$ cat src/rtl/div_seq.sv
// Sequential radix-2 restoring divider: N_WIDTH-bit dividend by D_WIDTH-bit divisor,
// one quotient bit per clock, valid/ready handshake on both operand and result sides.
//
// state | meaning
// IDLE  | waiting for operands, in_ready high
// CALC  | one restoring-division iteration per clock (zero divisor resolves in one pass)
// DONE  | result presented with out_valid, held until out_ready
module div_seq #(
    parameter int N_WIDTH = 36,
    parameter int D_WIDTH = 18
) (
    input  logic               clk,
    input  logic               rst_n,
    input  logic               in_valid,
    output logic               in_ready,
    input  logic [N_WIDTH-1:0] dividend,
    input  logic [D_WIDTH-1:0] divisor,
    output logic               out_valid,
    input  logic               out_ready,
    output logic [N_WIDTH-1:0] quotient,
    output logic [D_WIDTH-1:0] remainder,
    output logic               div_by_zero
);

    localparam int CW = $clog2(N_WIDTH);

    typedef enum logic [1:0] {IDLE, CALC, DONE} state_t;

    state_t             state_q;
    logic [N_WIDTH-1:0] dvd_q;      // dividend bits shift out at the top, quotient bits shift in at the bottom
    logic [D_WIDTH-1:0] dsr_q;
    logic [D_WIDTH:0]   rem_q;
    logic [CW-1:0]      cnt_q;
    logic               dz_q;
    logic               in_ready_q;
    logic               out_valid_q;
    logic [N_WIDTH-1:0] quotient_q;
    logic [D_WIDTH-1:0] remainder_q;
    logic               div_by_zero_q;

    logic [D_WIDTH:0]   shift_rem;
    logic [D_WIDTH+1:0] trial;
    logic               qbit;
    logic [D_WIDTH:0]   rem_d;
    logic [N_WIDTH-1:0] quo_d;

    always_comb begin
        shift_rem = {rem_q[D_WIDTH-1:0], dvd_q[N_WIDTH-1]};
        trial     = {1'b0, shift_rem} - {2'b00, dsr_q};
        qbit      = ~trial[D_WIDTH+1];
        rem_d     = qbit ? trial[D_WIDTH:0] : shift_rem;
        quo_d     = {dvd_q[N_WIDTH-2:0], qbit};
    end

    always_ff @(posedge clk or negedge rst_n) begin
        if (!rst_n) begin
            state_q       <= IDLE;
            dvd_q         <= '0;
            dsr_q         <= '0;
            rem_q         <= '0;
            cnt_q         <= '0;
            dz_q          <= 1'b0;
            in_ready_q    <= 1'b0;
            out_valid_q   <= 1'b0;
            quotient_q    <= '0;
            remainder_q   <= '0;
            div_by_zero_q <= 1'b0;
        end else begin
            case (state_q)
                IDLE: begin
                    in_ready_q <= 1'b1;
                    if (in_valid && in_ready_q) begin
                        dvd_q      <= dividend;
                        dsr_q      <= divisor;
                        rem_q      <= '0;
                        cnt_q      <= CW'(N_WIDTH - 1);
                        dz_q       <= (divisor == '0);
                        in_ready_q <= 1'b0;
                        state_q    <= CALC;
                    end
                end
                CALC: begin
                    if (dz_q) begin
                        quotient_q    <= '1;
                        remainder_q   <= dvd_q[D_WIDTH-1:0];
                        div_by_zero_q <= 1'b1;
                        out_valid_q   <= 1'b1;
                        state_q       <= DONE;
                    end else begin
                        rem_q <= rem_d;
                        dvd_q <= quo_d;
                        cnt_q <= cnt_q - 1'b1;
                        if (cnt_q == '0) begin
                            quotient_q    <= quo_d;
                            remainder_q   <= rem_d[D_WIDTH-1:0];
                            div_by_zero_q <= 1'b0;
                            out_valid_q   <= 1'b1;
                            state_q       <= DONE;
                        end
                    end
                end
                DONE: begin
                    if (out_ready) begin
                        out_valid_q <= 1'b0;
                        in_ready_q  <= 1'b1;
                        state_q     <= IDLE;
                    end
                end
                default: begin
                    state_q    <= IDLE;
                    in_ready_q <= 1'b0;
                end
            endcase
        end
    end

    assign in_ready    = in_ready_q;
    assign out_valid   = out_valid_q;
    assign quotient    = quotient_q;
    assign remainder   = remainder_q;
    assign div_by_zero = div_by_zero_q;

endmodule

$ cat config.mk
export PLATFORM = asap7
export DESIGN_NAME = div_seq
export DESIGN_NICKNAME = d
export VERILOG_FILES = /design/src/rtl/div_seq.sv
export SDC_FILE = /design/constraint.sdc
export NUM_CORES = 1
export LEC_CHECK = 0
export BUFFER_PORTS_ARGS = -buffer_cell BUFx2_ASAP7_75t_R
export CAP_MARGIN = 20
export CORE_MARGIN = 1
export CORE_UTILIZATION = 53
export CORNER = BC
export DETAILED_ROUTE_END_ITERATION = 10
export HOLD_SLACK_MARGIN = 2.0
export PLACE_DENSITY = 0.78
export SLEW_MARGIN = 40
export SYNTH_ARGS = -nofsm -noshare
export SYNTH_HDL_FRONTEND = slang
export SYNTH_SLANG_ARGS = --single-unit
$ cat constraint.sdc
# times in ps, capacitances in fF
create_clock -name clk -period 280 [get_ports clk]
set_input_delay 14 -clock clk [delete_from_list [all_inputs] [get_ports clk]]
set_output_delay 14 -clock clk [all_outputs]
set_load 5 [all_outputs]
=== Yosys cells after proc, flatten, opt, wreduce, memory -nomap -nowiden ===
Cells that the tools add are included.

* Logic and storage cells: 62
* Flip-flop bits (word level): 138
* Output and inout port bits: 57
* Input bits: 58

* Reduce and logical (&&, ||, !) cells: 13
* Mux-type cells: 28
* Equality and inequality tests: 6
* Bitwise gates (word level): 2
* Add/sub/neg operators: 2

{| class="wikitable"
|+ Operators with widths
! cell !! count
|-
| 2-to-1 mux 36 bit || 4
|-
| 2-to-1 mux 18 bit || 5
|-
| one-hot mux 36 bit (2 select lines) || 1
|-
| one-hot mux 18 bit (2 select lines) || 1
|-
| subtractor 19 x 18 -> 20 bit || 1
|-
| logical NOT 18 bit || 1
|-
| 2-to-1 mux 6 bit || 2
|-
| one-hot mux 6 bit (2 select lines) || 1
|-
| AND reduction 3 bit || 3
|-
| 2-to-1 mux 2 bit || 4
|-
| 2-to-1 mux 1 bit || 7
|-
| logical NOT 6 bit || 1
|-
| != test 2 bit (second input constant) || 3
|-
| one-hot mux 2 bit (3 select lines) || 1
|-
| AND reduction 2 bit || 3
|-
| nonzero test 2 bit || 3
|-
| subtractor 6 x 1 -> 6 bit (second input constant) || 1
|-
| != test 3 bit (second input constant) || 1
|-
| one-hot mux 1 bit (3 select lines) || 1
|-
| == test 2 x 1 -> 1 bit (second input constant) || 1
|-
| == test 2 bit (second input constant) || 1
|-
| logical NOT 2 bit || 1
|-
| NOT 1 bit || 2
|-
| one-hot mux 1 bit (2 select lines) || 1
|-
| logical AND 1 bit || 1
|}

=== Depth between registers and ports, before layout ===
Gate-level depths: netlist of run 1.

* Depth in word-level cells: 4
* Gate-level depth with buffers: 12
* Gate-level depth less buffers: 11

=== Worst setup path before layout of run 1 ===
No wires, ideal clock.

* Path type: reg-to-reg
* Start point: register dsr_q[0]
* End point: register rem_q[16]
* Arrival time: 280.9 ps
* Stages on the path, launching flop included: 12
* Data required time: 274.3 ps
* Period minus slack after synthesis: 286.7 ps
* Library setup time: 5.7 ps
* Slack: -6.7 ps
* Path buffers: 0
* Cell sequence: DFFASRHQNx1 > INVx1 > AND2x2 > FAx1 > AO21x1 > AO221x1 > AO31x2 > AO32x1 > AOI221x1 > OA211x2 > OR3x1 > AO32x1

* Longest elaborated chain between the ends: 4

{| class="wikitable"
|+ RTL lines
! what !! RTL line !! source
|-
| start: declaration || 31 || <nowiki>logic [D_WIDTH-1:0] dsr_q;</nowiki>
|-
| start signal: assignment || 74 || <nowiki>dsr_q <= divisor;</nowiki>
|-
| subtractor 19 x 18 -> 20 bit || 49 || <nowiki>trial = {1'b0, shift_rem} - {2'b00, dsr_q};</nowiki>
|-
| 2-to-1 mux 18 bit || 51 || <nowiki>rem_d = qbit ? trial[D_WIDTH:0] : shift_rem;</nowiki>
|-
| 2-to-1 mux 18 bit || 83 || <nowiki>if (dz_q) begin</nowiki>
|-
| one-hot mux 18 bit (2 select lines) || 69 || <nowiki>case (state_q)</nowiki>
|-
| end signal: assignment || 90 || <nowiki>rem_q <= rem_d;</nowiki>
|-
| end: declaration || 32 || <nowiki>logic [D_WIDTH:0] rem_q;</nowiki>
|}

Every way passes these cells. The select of a mux whose other input is x is not followed.
A chain may end at the register's enable or synchronous reset.

=== Worst setup path in the final report of run 1 ===
* Start point: register rem_q[5]
* End point: register remainder_q[4] (netlist: remainder[4])

* Longest elaborated chain between the ends: 4

{| class="wikitable"
|+ RTL lines
! what !! RTL line !! source
|-
| subtractor 19 x 18 -> 20 bit || 49 ||
|-
| 2-to-1 mux 18 bit || 51 ||
|-
| 2-to-1 mux 18 bit || 93 || <nowiki>if (cnt_q == '0) begin</nowiki>
|-
| 2-to-1 mux 18 bit || 83 ||
|-
| end signal: assignment || 85 || <nowiki>remainder_q <= dvd_q[D_WIDTH-1:0];</nowiki>
|-
| end signal: assignment || 95 || <nowiki>remainder_q <= rem_d[D_WIDTH-1:0];</nowiki>
|-
| end: declaration || 38 || <nowiki>logic [D_WIDTH-1:0] remainder_q;</nowiki>
|}

Every way passes these cells. The select of a mux whose other input is x is not followed.

==> flow_metrics.tcl, run 1 <==
set metrics [dict create \
    clock-sinks 138 \
    synth_cell_type_count 44 \
    layout.nets 1261 \
    clk_pin_slew_ps 12 \
    status "complete, but fails checks" \
    tightest_slew_ps 98.6 \
    final_util 0.713 \
    layout_min_cycle_time_ps 282 \
    seqCellArea_sq_um 52.3 \
    dr.pass1.iters 4 \
    dieHeight_um 16.8 \
    synth_seq_cells 138 \
    synth_area_leaders "DFFASRHQNx1 45%, AO31x2 5.0%, NAND2x1 4.7%" \
    clk_latency_ps 63 \
    path_class "flop to flop" \
    layout-drive-gt1-share 0.430 \
    synth_most_common_cell "DFFASRHQNx1" \
    start_kind "flop" \
    via_per_inst 7.06 \
    cts_buffers 17 \
    die_area_sq_um 283 \
    start_util 0.541 \
    gp_congestion 0.586 \
    htreeDepth 4 \
    drc_errors 0 \
    comb_power_share 0.601 \
    hold_depth 6 \
    dp_hpwl_um 1860 \
    cts_tree "done" \
    rsz0062_at_grt "yes" \
    layoutNonFillerInstCount 1323 \
    path_common_cell "AO21x2" \
    p_per_area_mw_per_mm2 41300 \
    io_buffers 114 \
    leakagePower_nw 76.5 \
    path_cells "XNOR2x1, AND2x2, AND5x2, AO21x2, AO21x2, AO221x2, AOI21x1, BUFx4f, OR4x1, NAND3x1" \
    setup_slack_ps -2.02 \
    synth_cells 759 \
    p_seq_frac 0.281 \
    internal_power_mw 3.58 \
    io_pins 115 \
    syn_to_final_growth_pct 31.8 \
    r2r_cells 10 \
    slew_headroom 0.692 \
    arrival_ps 329 \
    track_usage 0.117 \
    hold_viol_final 0 \
    critPathMaxStageDelay_ps 51 \
    core_sq_um 216 \
    max_freq_mhz 3550 \
    placed_cells 1122 \
    setup_viol 7 \
    violations "setup timing" \
    clockRootBuffer "BUFx4" \
    skew_ps 3.76 \
    grt_max_degree 59 \
    synth_top_cell_area_share 0.449 \
    busiest_layer "M2" \
    routed_wl_um 2720 \
    grtUsagem3 0.253 \
    grt_pass1_vias 8718 \
    fin_crit_sh 1.01 \
    hold_class "primary input to flop" \
    vias 9335 \
    syn-cell-area_sq_um 117 \
    peakVddDrop_mv 12.6 \
    cp_max_fo 8 \
    dp_slack_ps -0.843 \
    slew_violations 0 \
    synth_common_cells "138 x DFFASRHQNx1, 103 x INVx1, 62 x NAND2x1" \
    multiInputGateArea_sq_um 56.0 \
    first_iter_violations 263 \
    synth-main-ff-cell "DFFASRHQNx1" \
    cts_buffer_depth 2 \
    num_rows 54 \
    dieWidth_um 16.8 \
    max_cap_viol_count 0 \
    p_clk_frac 0.117 \
    m4_usage 0.0270 \
    syn_avg_cell_area_sq_um 0.154 \
    drtAntennaViolNets 0 \
    grt_pass1_wl_um 4300 \
    use_m2 0.258 \
    switchingPower_mw 2.77 \
    async_flop_share 1.00 \
    wire_per_inst_um 2.05 \
    worst_setup_path_end_kind "flop" \
    diodes 0 \
    cp_slowest_cell "DFFASRHQNx1" \
    power_switching_share 0.436 \
    ys_warn_count 1 \
    fillCellCount 1012 \
    crit_required_ps 327 \
    synth_area_leader_cell "DFFASRHQNx1" \
    grt-ovfl-total 0 \
    seq_area_frac_synth 0.449 \
]
## repair_timing
action | 4_1_cts | 5_1_grt
setup endpoints to repair | 3 | 30
gates resized for setup | 0 | 5
hold buffers | 157 | 0
setup buffers | 2 | 6
endpoints found under the hold margin | 117 | 0
cloned | 0 | 2
pin swaps | 5 | 10
## final cells by class
type	instances	share of cell area
inverters	106	0.0305
clock buffers	21	0.0255
tie cells	138	0.0393
flip-flops and latches	138	0.340
repair buffers	333	0.170
multi-input cells	468	0.364
clock inverters	11	0.00939
well taps	108	0.0205
## final timing paths
kind	start	to	slack (ps)
min in group asynchronous	rst_n	dvd_q[18]	12
setup reg to reg	rem_q[5]	remainder[4]	-2
max in group asynchronous	rst_n	dsr_q[13]	178
hold / removal	dividend[24]	dvd_q[24]	4
hold reg to reg	quotient[26]	quotient[26]	41
setup / recovery	rem_q[5]	remainder[4]	-2
## sequential cells by signal, summed over array words and instances, names as in the netlist
| register | cells |
|---|---|
| cnt_q | 6 |
| div_by_zero | 1 |
| dsr_q | 18 |
| dvd_q | 36 |
| dz_q | 1 |
| in_ready | 1 |
| out_valid | 1 |
| quotient | 36 |
| rem_q | 18 |
| remainder | 18 |
| state_q | 2 |
## kinds of logic (layout without fill, tap and decap cells)
family                   after synthesis  in the layout  synth area share
XOR/XNOR                              24             24            0.0331
flip-flops                           138            138             0.449
AND/OR/NAND/NOR                      177            177             0.143
AO/OA/AOI/OAI                        262            262             0.298
adder cells (fa/ha/maj)                5              5           0.00625
other                                  1            138          0.000375
buffers and inverters                152            471            0.0713
## per-stage QoR
stage	power [mW]	hold WS (ps)	area [sq um]	TNS (ps)
4_1_cts	6.23	2.15	152	-5.56
5_1_grt	6.53	2.10	154	-83.2
3_3_place_gp	5.35	30.1	135	0
2_1_floorplan	4.76	-2.90	123	-3.34
6_report	6.35	4.43	154	-6.28
3_5_place_dp	5.39	30.1	135	-1.11
## power groups by stage
stage               registers, mW  clock network [mW]  logic (mW)
floorplan                    1.74                   0        3.02
global placement             1.79                   0        3.56
detailed placement           1.80                   0        3.59
CTS                          1.78               0.746        3.70
global route                 1.81               0.769        3.96
finish                       1.79               0.744        3.82
## placed cells by master, fill, tap and decap left out, drive strengths merged
master and count:
AO22 6, OAI21 20, OA222 2, OR2 7, OA21 9, AOI221 1
AOI211 3, DFFASRHQN 138, XOR2 1, AO221 2, NAND3 9, INV 115
AOI21 38, AND2 29, CKINVDC 2, FA 1, MAJ 4, AO21 42
BUF 354, AO32 14, NOR2 18, OA221 1, OR5 3, OR3 24
AOI22 36, OR4 5, NAND2 62, TIEHI 138, OAI22 16, OA22 1
AO211 3, AO31 25, AND5 3, OA211 43, AND4 6, AND3 11
XNOR2 23
## per-layer routing
layer	up-vias	wire length, um
M7	-	0
M6	0	0
M1	3405	-
M2	5137	880
M3	694	1450
M5	0	97
M4	99	290
## critical path, delay by kind of cell (launching register included)
family,cells,cell delay [ps]
buffers and inverters,1,26
XOR/XNOR,1,21
AO/OA/AOI/OAI,4,83
AND/OR/NAND/NOR,4,83
flip-flops,1,51
(Power assumes the default switching activity.)
==> run 2: changes to the inputs <==
--- a/config.mk
+++ b/config.mk
@@ -7,12 +7,15 @@
 export LEC_CHECK = 0
 export BUFFER_PORTS_ARGS = -buffer_cell BUFx2_ASAP7_75t_R
 export CAP_MARGIN = 20
+export CELL_PAD_IN_SITES_DETAIL_PLACEMENT = 1
+export CELL_PAD_IN_SITES_GLOBAL_PLACEMENT = 2
+export CORE_ASPECT_RATIO = 0.5
 export CORE_MARGIN = 1
-export CORE_UTILIZATION = 53
+export CORE_UTILIZATION = 41
 export CORNER = BC
 export DETAILED_ROUTE_END_ITERATION = 10
 export HOLD_SLACK_MARGIN = 2.0
-export PLACE_DENSITY = 0.78
+export PLACE_DENSITY_LB_ADDON = 0.1
 export SLEW_MARGIN = 40
 export SYNTH_ARGS = -nofsm -noshare
 export SYNTH_HDL_FRONTEND = slang
==> constraint.sdc (replaced) <==
# times in ps, capacitances in fF
create_clock -name clk -period 310 [get_ports clk]
set_input_delay 15.5 -clock clk [delete_from_list [all_inputs] [get_ports clk]]
set_output_delay 15.5 -clock clk [all_outputs]
set_load 5 [all_outputs]
==> run 2 against run 1 <==
Hold slack got worse by 0.21 ps; clock power up 30%; flip-flop and latch count stayed put; the run now ends clean; count of clock-buffer cells in the layout is 4 higher.
==> flow_metrics.tcl, run 2 (synthesis gave the netlist of run 1 again) <==
set metrics [dict create \
    status "completed" \
    arrival_ps 347 \
    tightest_slew_ps 178 \
    drtAntennaViolNets 0 \
    syn_to_final_growth_pct 29.3 \
    dr.pass1.iters 4 \
    fillCellCount 1921 \
    dp_hpwl_um 2140 \
    start_util 0.422 \
    path_class "flop to flop" \
    grt_pass1_vias 8796 \
    max_freq_mhz 3290 \
    htreeDepth 4 \
    worst_setup_path_end_kind "flop" \
    layout-drive-gt1-share 0.404 \
    cts_buffer_depth 2 \
    wire_per_inst_um 2.46 \
    peakVddDrop_mv 12.9 \
    cp_top_family "compound AO/OA/AOI/OAI gates" \
    grt_max_degree 72 \
    cts_buffers 17 \
    hold_class "primary input to flop" \
    routed_wl_um 3080 \
    vias 9229 \
    gp_congestion 0.555 \
    cp_max_fo 27 \
    clk_pin_slew_ps 10 \
    p_per_area_mw_per_mm2 39000 \
    layout.nets 1212 \
    diodes 0 \
    die_area_sq_um 360 \
    crit_required_ps 353 \
    path_cells "XNOR2x2, OA211x2, OR2x2, AO21x2, AO221x2, AOI21x1, BUFx6f, OR3x1, AO31x2" \
    skew_ps 5.32 \
    final_area_sq_um 151 \
    slew_violations 0 \
    placed_cell_area_sq_um 133 \
    via_per_inst 7.38 \
    grt_pass1_wl_um 4780 \
    cts_tree "done" \
    final_common_cell "BUFx2" \
    hold_viol_final 0 \
    r2r_slack_ps 6 \
    slew_headroom 0.445 \
    grt-ovfl-total 0 \
    start_kind "flop" \
    fin_crit_sh 0.980 \
    use_m2 0.258 \
    critPathMaxStageDelay_ps 59 \
    dieWidth_um 25.9 \
    core_sq_um 276 \
    clock-sinks 138 \
    dieHeight_um 13.9 \
    hold_depth 6 \
    io_buffers 114 \
    hp-start "dividend[0]" \
    hold_path_end "dvd_q[0]" \
    max_cap_viol_count 0 \
    final.setup.tns_ps 0 \
    track_usage 0.106 \
    timing.rr.start "dsr_q[10]" \
    m4_usage 0.0282 \
    num_rows 43 \
    layout_min_cycle_time_ps 304 \
    clockRootBuffer "BUFx8" \
    drc_errors 0 \
    clk_latency_ps 61 \
    leakagePower_nw 75.4 \
    final_cell_mix "250 x BUFx2, 138 x DFFASRHQNx1, 138 x TIEHIx1, 103 x INVx1, 61 x NAND2x1" \
    cp_slowest_cell "DFFASRHQNx1" \
    grtUsagem3 0.205 \
    first_iter_violations 234 \
    reg2reg_to "remainder[5]" \
    busiest_layer "M2" \
    rsz0062_at_grt "no" \
    worst-path-buf-inv 1 \
    setup_viol 0 \
    io_pins 115 \
    r2r_cells 9 \
    post_cts_resized 0 \
]
## run 2: changes by cell type in the layout (fill, tap and decap cells not counted), moves of 2 or more
cell / before / now
BUFx16f: 1 / 16
INVx3: 4 / 2
BUFx10: 16 / 0
BUFx6f: 9 / 7
BUFx12: 1 / 4
BUFx8: 1 / 4
INVx5: 4 / 2
BUFx2: 272 / 250
BUFx3: 51 / 28
## run 2: worst max-delay path by stage
stage	from	end	slack, ps	cells after the start
6_report	dsr_q[10]	remainder[5]	6	9
3_5_place_dp	dsr_q[0]	rem_q[16]	17	11
5_1_grt	rem_q[7]	remainder[5]	0.9	10
3_3_place_gp	rem_q[5]	remainder[5]	21	10
2_1_floorplan	dsr_q[0]	rem_q[16]	23	11
4_1_cts	dsr_q[0]	rem_q[10]	14	11
## run 2: layer usage
metal  up-vias  wire (um)
M3         496       1460
M4         105        240
M1        3306          -
M2        5322       1280
M6           0          0
M5           0         99
M7           -          0
## run 2: what timing repair did
item | in CTS | in global routing
setup buffers | 0 | 3
endpoints found under the hold margin | 113 | 0
endpoints found under the setup margin | 0 | 3
hold buffers | 136 | 0
## run 2: worst min-delay path, delay by kind of cell
kind                   cells  cell delay, ps
buffers and inverters      3              35
AOI/OAI and AO/OA          3              25
## run 2: per-stage QoR
step / utilization / hold WS [ps] / cells / worst slack, ps / power, mW
final: 0.545 / 4.22 / 1251 / 6.27 / 5.88
after global placement: 0.481 / 31.7 / 1081 / 21.1 / 4.80
after global routing: 0.545 / 2.44 / 1251 / 0.903 / 6.08
after floorplan: - / -1.40 / 896 / 23.3 / 4.30
after detailed placement: 0.481 / 31.6 / 1081 / 17.2 / 4.83
after CTS: 0.544 / 2.28 / 1248 / 13.8 / 5.87
## run 2: report_power, final
part / internal, mW / total (mW) / switching, mW
Sequential: 1.21 / 1.64 / 0.428
Combinational: 1.51 / 3.28 / 1.77
Clock: 0.638 / 0.967 / 0.329
## run 2: cell type report
cell class                      count  area [sq um]  area share
Clock buffer                       25          6.84      0.0453
Clock inverter                      6         0.773     0.00512
Tap cell                           86          2.51      0.0166
Multi-Input combinational cell    468          56.0       0.371
Sequential cell                   138          52.3       0.347
Timing Repair Buffer              284          21.6       0.143
Tie cell                          138          6.04      0.0400
Inverter                          106          4.69      0.0311
==> run 3: changes to the inputs <==
--- a/config.mk
+++ b/config.mk
@@ -15,7 +15,7 @@
 export CORNER = BC
 export DETAILED_ROUTE_END_ITERATION = 10
 export HOLD_SLACK_MARGIN = 2.0
-export PLACE_DENSITY_LB_ADDON = 0.1
+export PLACE_DENSITY_LB_ADDON = 0.3
 export SLEW_MARGIN = 40
 export SYNTH_ARGS = -nofsm -noshare
 export SYNTH_HDL_FRONTEND = slang
==> run 3 against run 2 <==
Sequential power about the same; clock skew increased by 4.4 ps; critical endpoint is now rem_q[16]; highest routed layer unchanged; largest power group unchanged; register-to-register slack gained 2 ps; via count up 0.99%.
==> flow_metrics.tcl, run 3 (synthesis gave the netlist of run 1 again) <==
set metrics [dict create \
    io_buffers 114 \
    gp_congestion 0.553 \
    htreeDepth 4 \
    multiInputGateArea_sq_um 56.0 \
    crit_required_ps 360 \
    final_util 0.545 \
    drc_errors 0 \
    final_common_cell "BUFx2" \
    clk_latency_ps 63 \
    status "completed" \
    final_area_sq_um 151 \
    power_mw 5.86 \
    dieWidth_um 25.9 \
    cts_buffer_depth 2 \
    cp_top_family "compound AO/OA/AOI/OAI gates" \
    grt_pass1_vias 8873 \
    dieHeight_um 13.9 \
    max_freq_mhz 3320 \
    tightest_slew_ps 159 \
    dp_hpwl_um 2150 \
    skew_ps 9.70 \
    grtUsagem3 0.208 \
    layout-drive-gt1-share 0.406 \
    slew_violations 0 \
    io_pins 115 \
    path_class "flop to flop" \
    max_cap_viol_count 0 \
    drt-m2-wl_um 1230 \
    drtAntennaViolNets 0 \
    vias 9320 \
    grt_max_degree 72 \
    placed_cell_area_sq_um 133 \
    hold_ws_ps 3.30 \
    first_iter_violations 248 \
    cp_slowest_cell "DFFASRHQNx1" \
    leakagePower_nw 75.6 \
    grt_pass1_wl_um 4740 \
    use_m2 0.254 \
    hold_viol_final 0 \
    die_area_sq_um 360 \
    clockRootBuffer "BUFx8" \
    syn_to_final_growth_pct 29.2 \
    start_kind "flop" \
    final.setup.tns_ps 0 \
    cts_hold_buf 142 \
    diodes 0 \
    clk_pin_slew_ps 10 \
    dr.pass1.iters 4 \
    m4WireLength_um 243 \
    cts_buffers 17 \
    worst-path-buf-inv 1 \
    fin_crit_sh 0.972 \
    m4_usage 0.0265 \
    postCtsSetupBuffers 0 \
    cp_max_fo 4 \
    path_common_cell "AO32x1" \
    post_cts_resized 0 \
    seqCellArea_sq_um 52.3 \
    slew_headroom 0.504 \
    busiest_layer "M2" \
    cts_tree "done" \
    fillCellCount 1910 \
    routed_wl_um 3060 \
    track_usage 0.105 \
    start_util 0.422 \
    num_rows 43 \
    arrival_ps 351 \
    m3WireLength_um 1490 \
    path_cells "INVx1, AND2x2, FAx1, AO21x1, AO221x1, AO31x2, AO32x1, AOI221x1, OA211x2, OR3x1, AO32x1" \
    critPathMaxStageDelay_ps 43 \
    setup_viol 0 \
    core_sq_um 276 \
    layout.nets 1217 \
    worst_setup_path_end_kind "flop" \
    rsz0062_at_grt "no" \
    via_per_inst 7.43 \
    grt-ovfl-total 0 \
    clock-sinks 138 \
    hold_class "primary input to asynchronous set/reset pin" \
    p_per_area_mw_per_mm2 38900 \
    final_cell_mix "257 x BUFx2, 138 x DFFASRHQNx1, 138 x TIEHIx1, 103 x INVx1, 61 x NAND2x1" \
    wire_per_inst_um 2.44 \
    layout_min_cycle_time_ps 301 \
    peakVddDrop_mv 12.3 \
]
run 3: changes by cell type in the layout (fill, tap and decap cells not counted), sizes merged:
cell / before / now
BUF: 309 / 314
INV: 111 / 110
CKINVDC: 1 / 0
run 3: cell type report:
cell class,instances,area share
Tie cell,138,0.0401
Multi-Input combinational cell,468,0.372
Timing Repair Buffer,289,0.146
Clock inverter,4,0.00232
Clock buffer,25,0.0447
Sequential cell,138,0.347
Tap cell,86,0.0166
Inverter,106,0.0312
run 3: worst paths after layout:
kind / from / endpoint / slack (ps) / cells after the start
hold / removal: rst_n / state_q[0] / 3 / 5
hold reg to reg: dvd_q[25] / quotient[26] / 39 / 1
max in group asynchronous: rst_n / quotient[34] / 256 / 5
setup reg to reg: dsr_q[0] / rem_q[16] / 9 / 11
min in group clk: divisor[16] / dsr_q[16] / 6 / 5
setup / recovery: dsr_q[0] / rem_q[16] / 9 / 11
run 3: where the power goes:
part	leakage (nW)	total, mW	switching, mW	internal (mW)
Combinational	52.3	3.29	1.77	1.52
Clock	6.94	0.934	0.311	0.624
Sequential	16.4	1.64	0.427	1.21
Total	75.6	5.86	2.51	3.36
run 3: metrics by stage:
step	worst slack, ps	std cells
5_1_grt	1.39	1254
3_5_place_dp	15.1	1083
2_1_floorplan	23.3	896
3_3_place_gp	19.7	1083
4_1_cts	9.77	1254
6_report	8.70	1254
run 3: worst min-delay path, cell delays in order:
cell	delay [ps]
BUFx2	10
BUFx2	11
BUFx2	11
BUFx3	14
BUFx6f	24
run 3: metal layers:
layer / vias to the layer above / part of all wire
M1: 3313 / -
M2: 5321 / 0.40
M3: 566 / 0.49
M4: 120 / 0.079
M5: 0 / 0.033
M6: 0 / 0
M7: - / 0
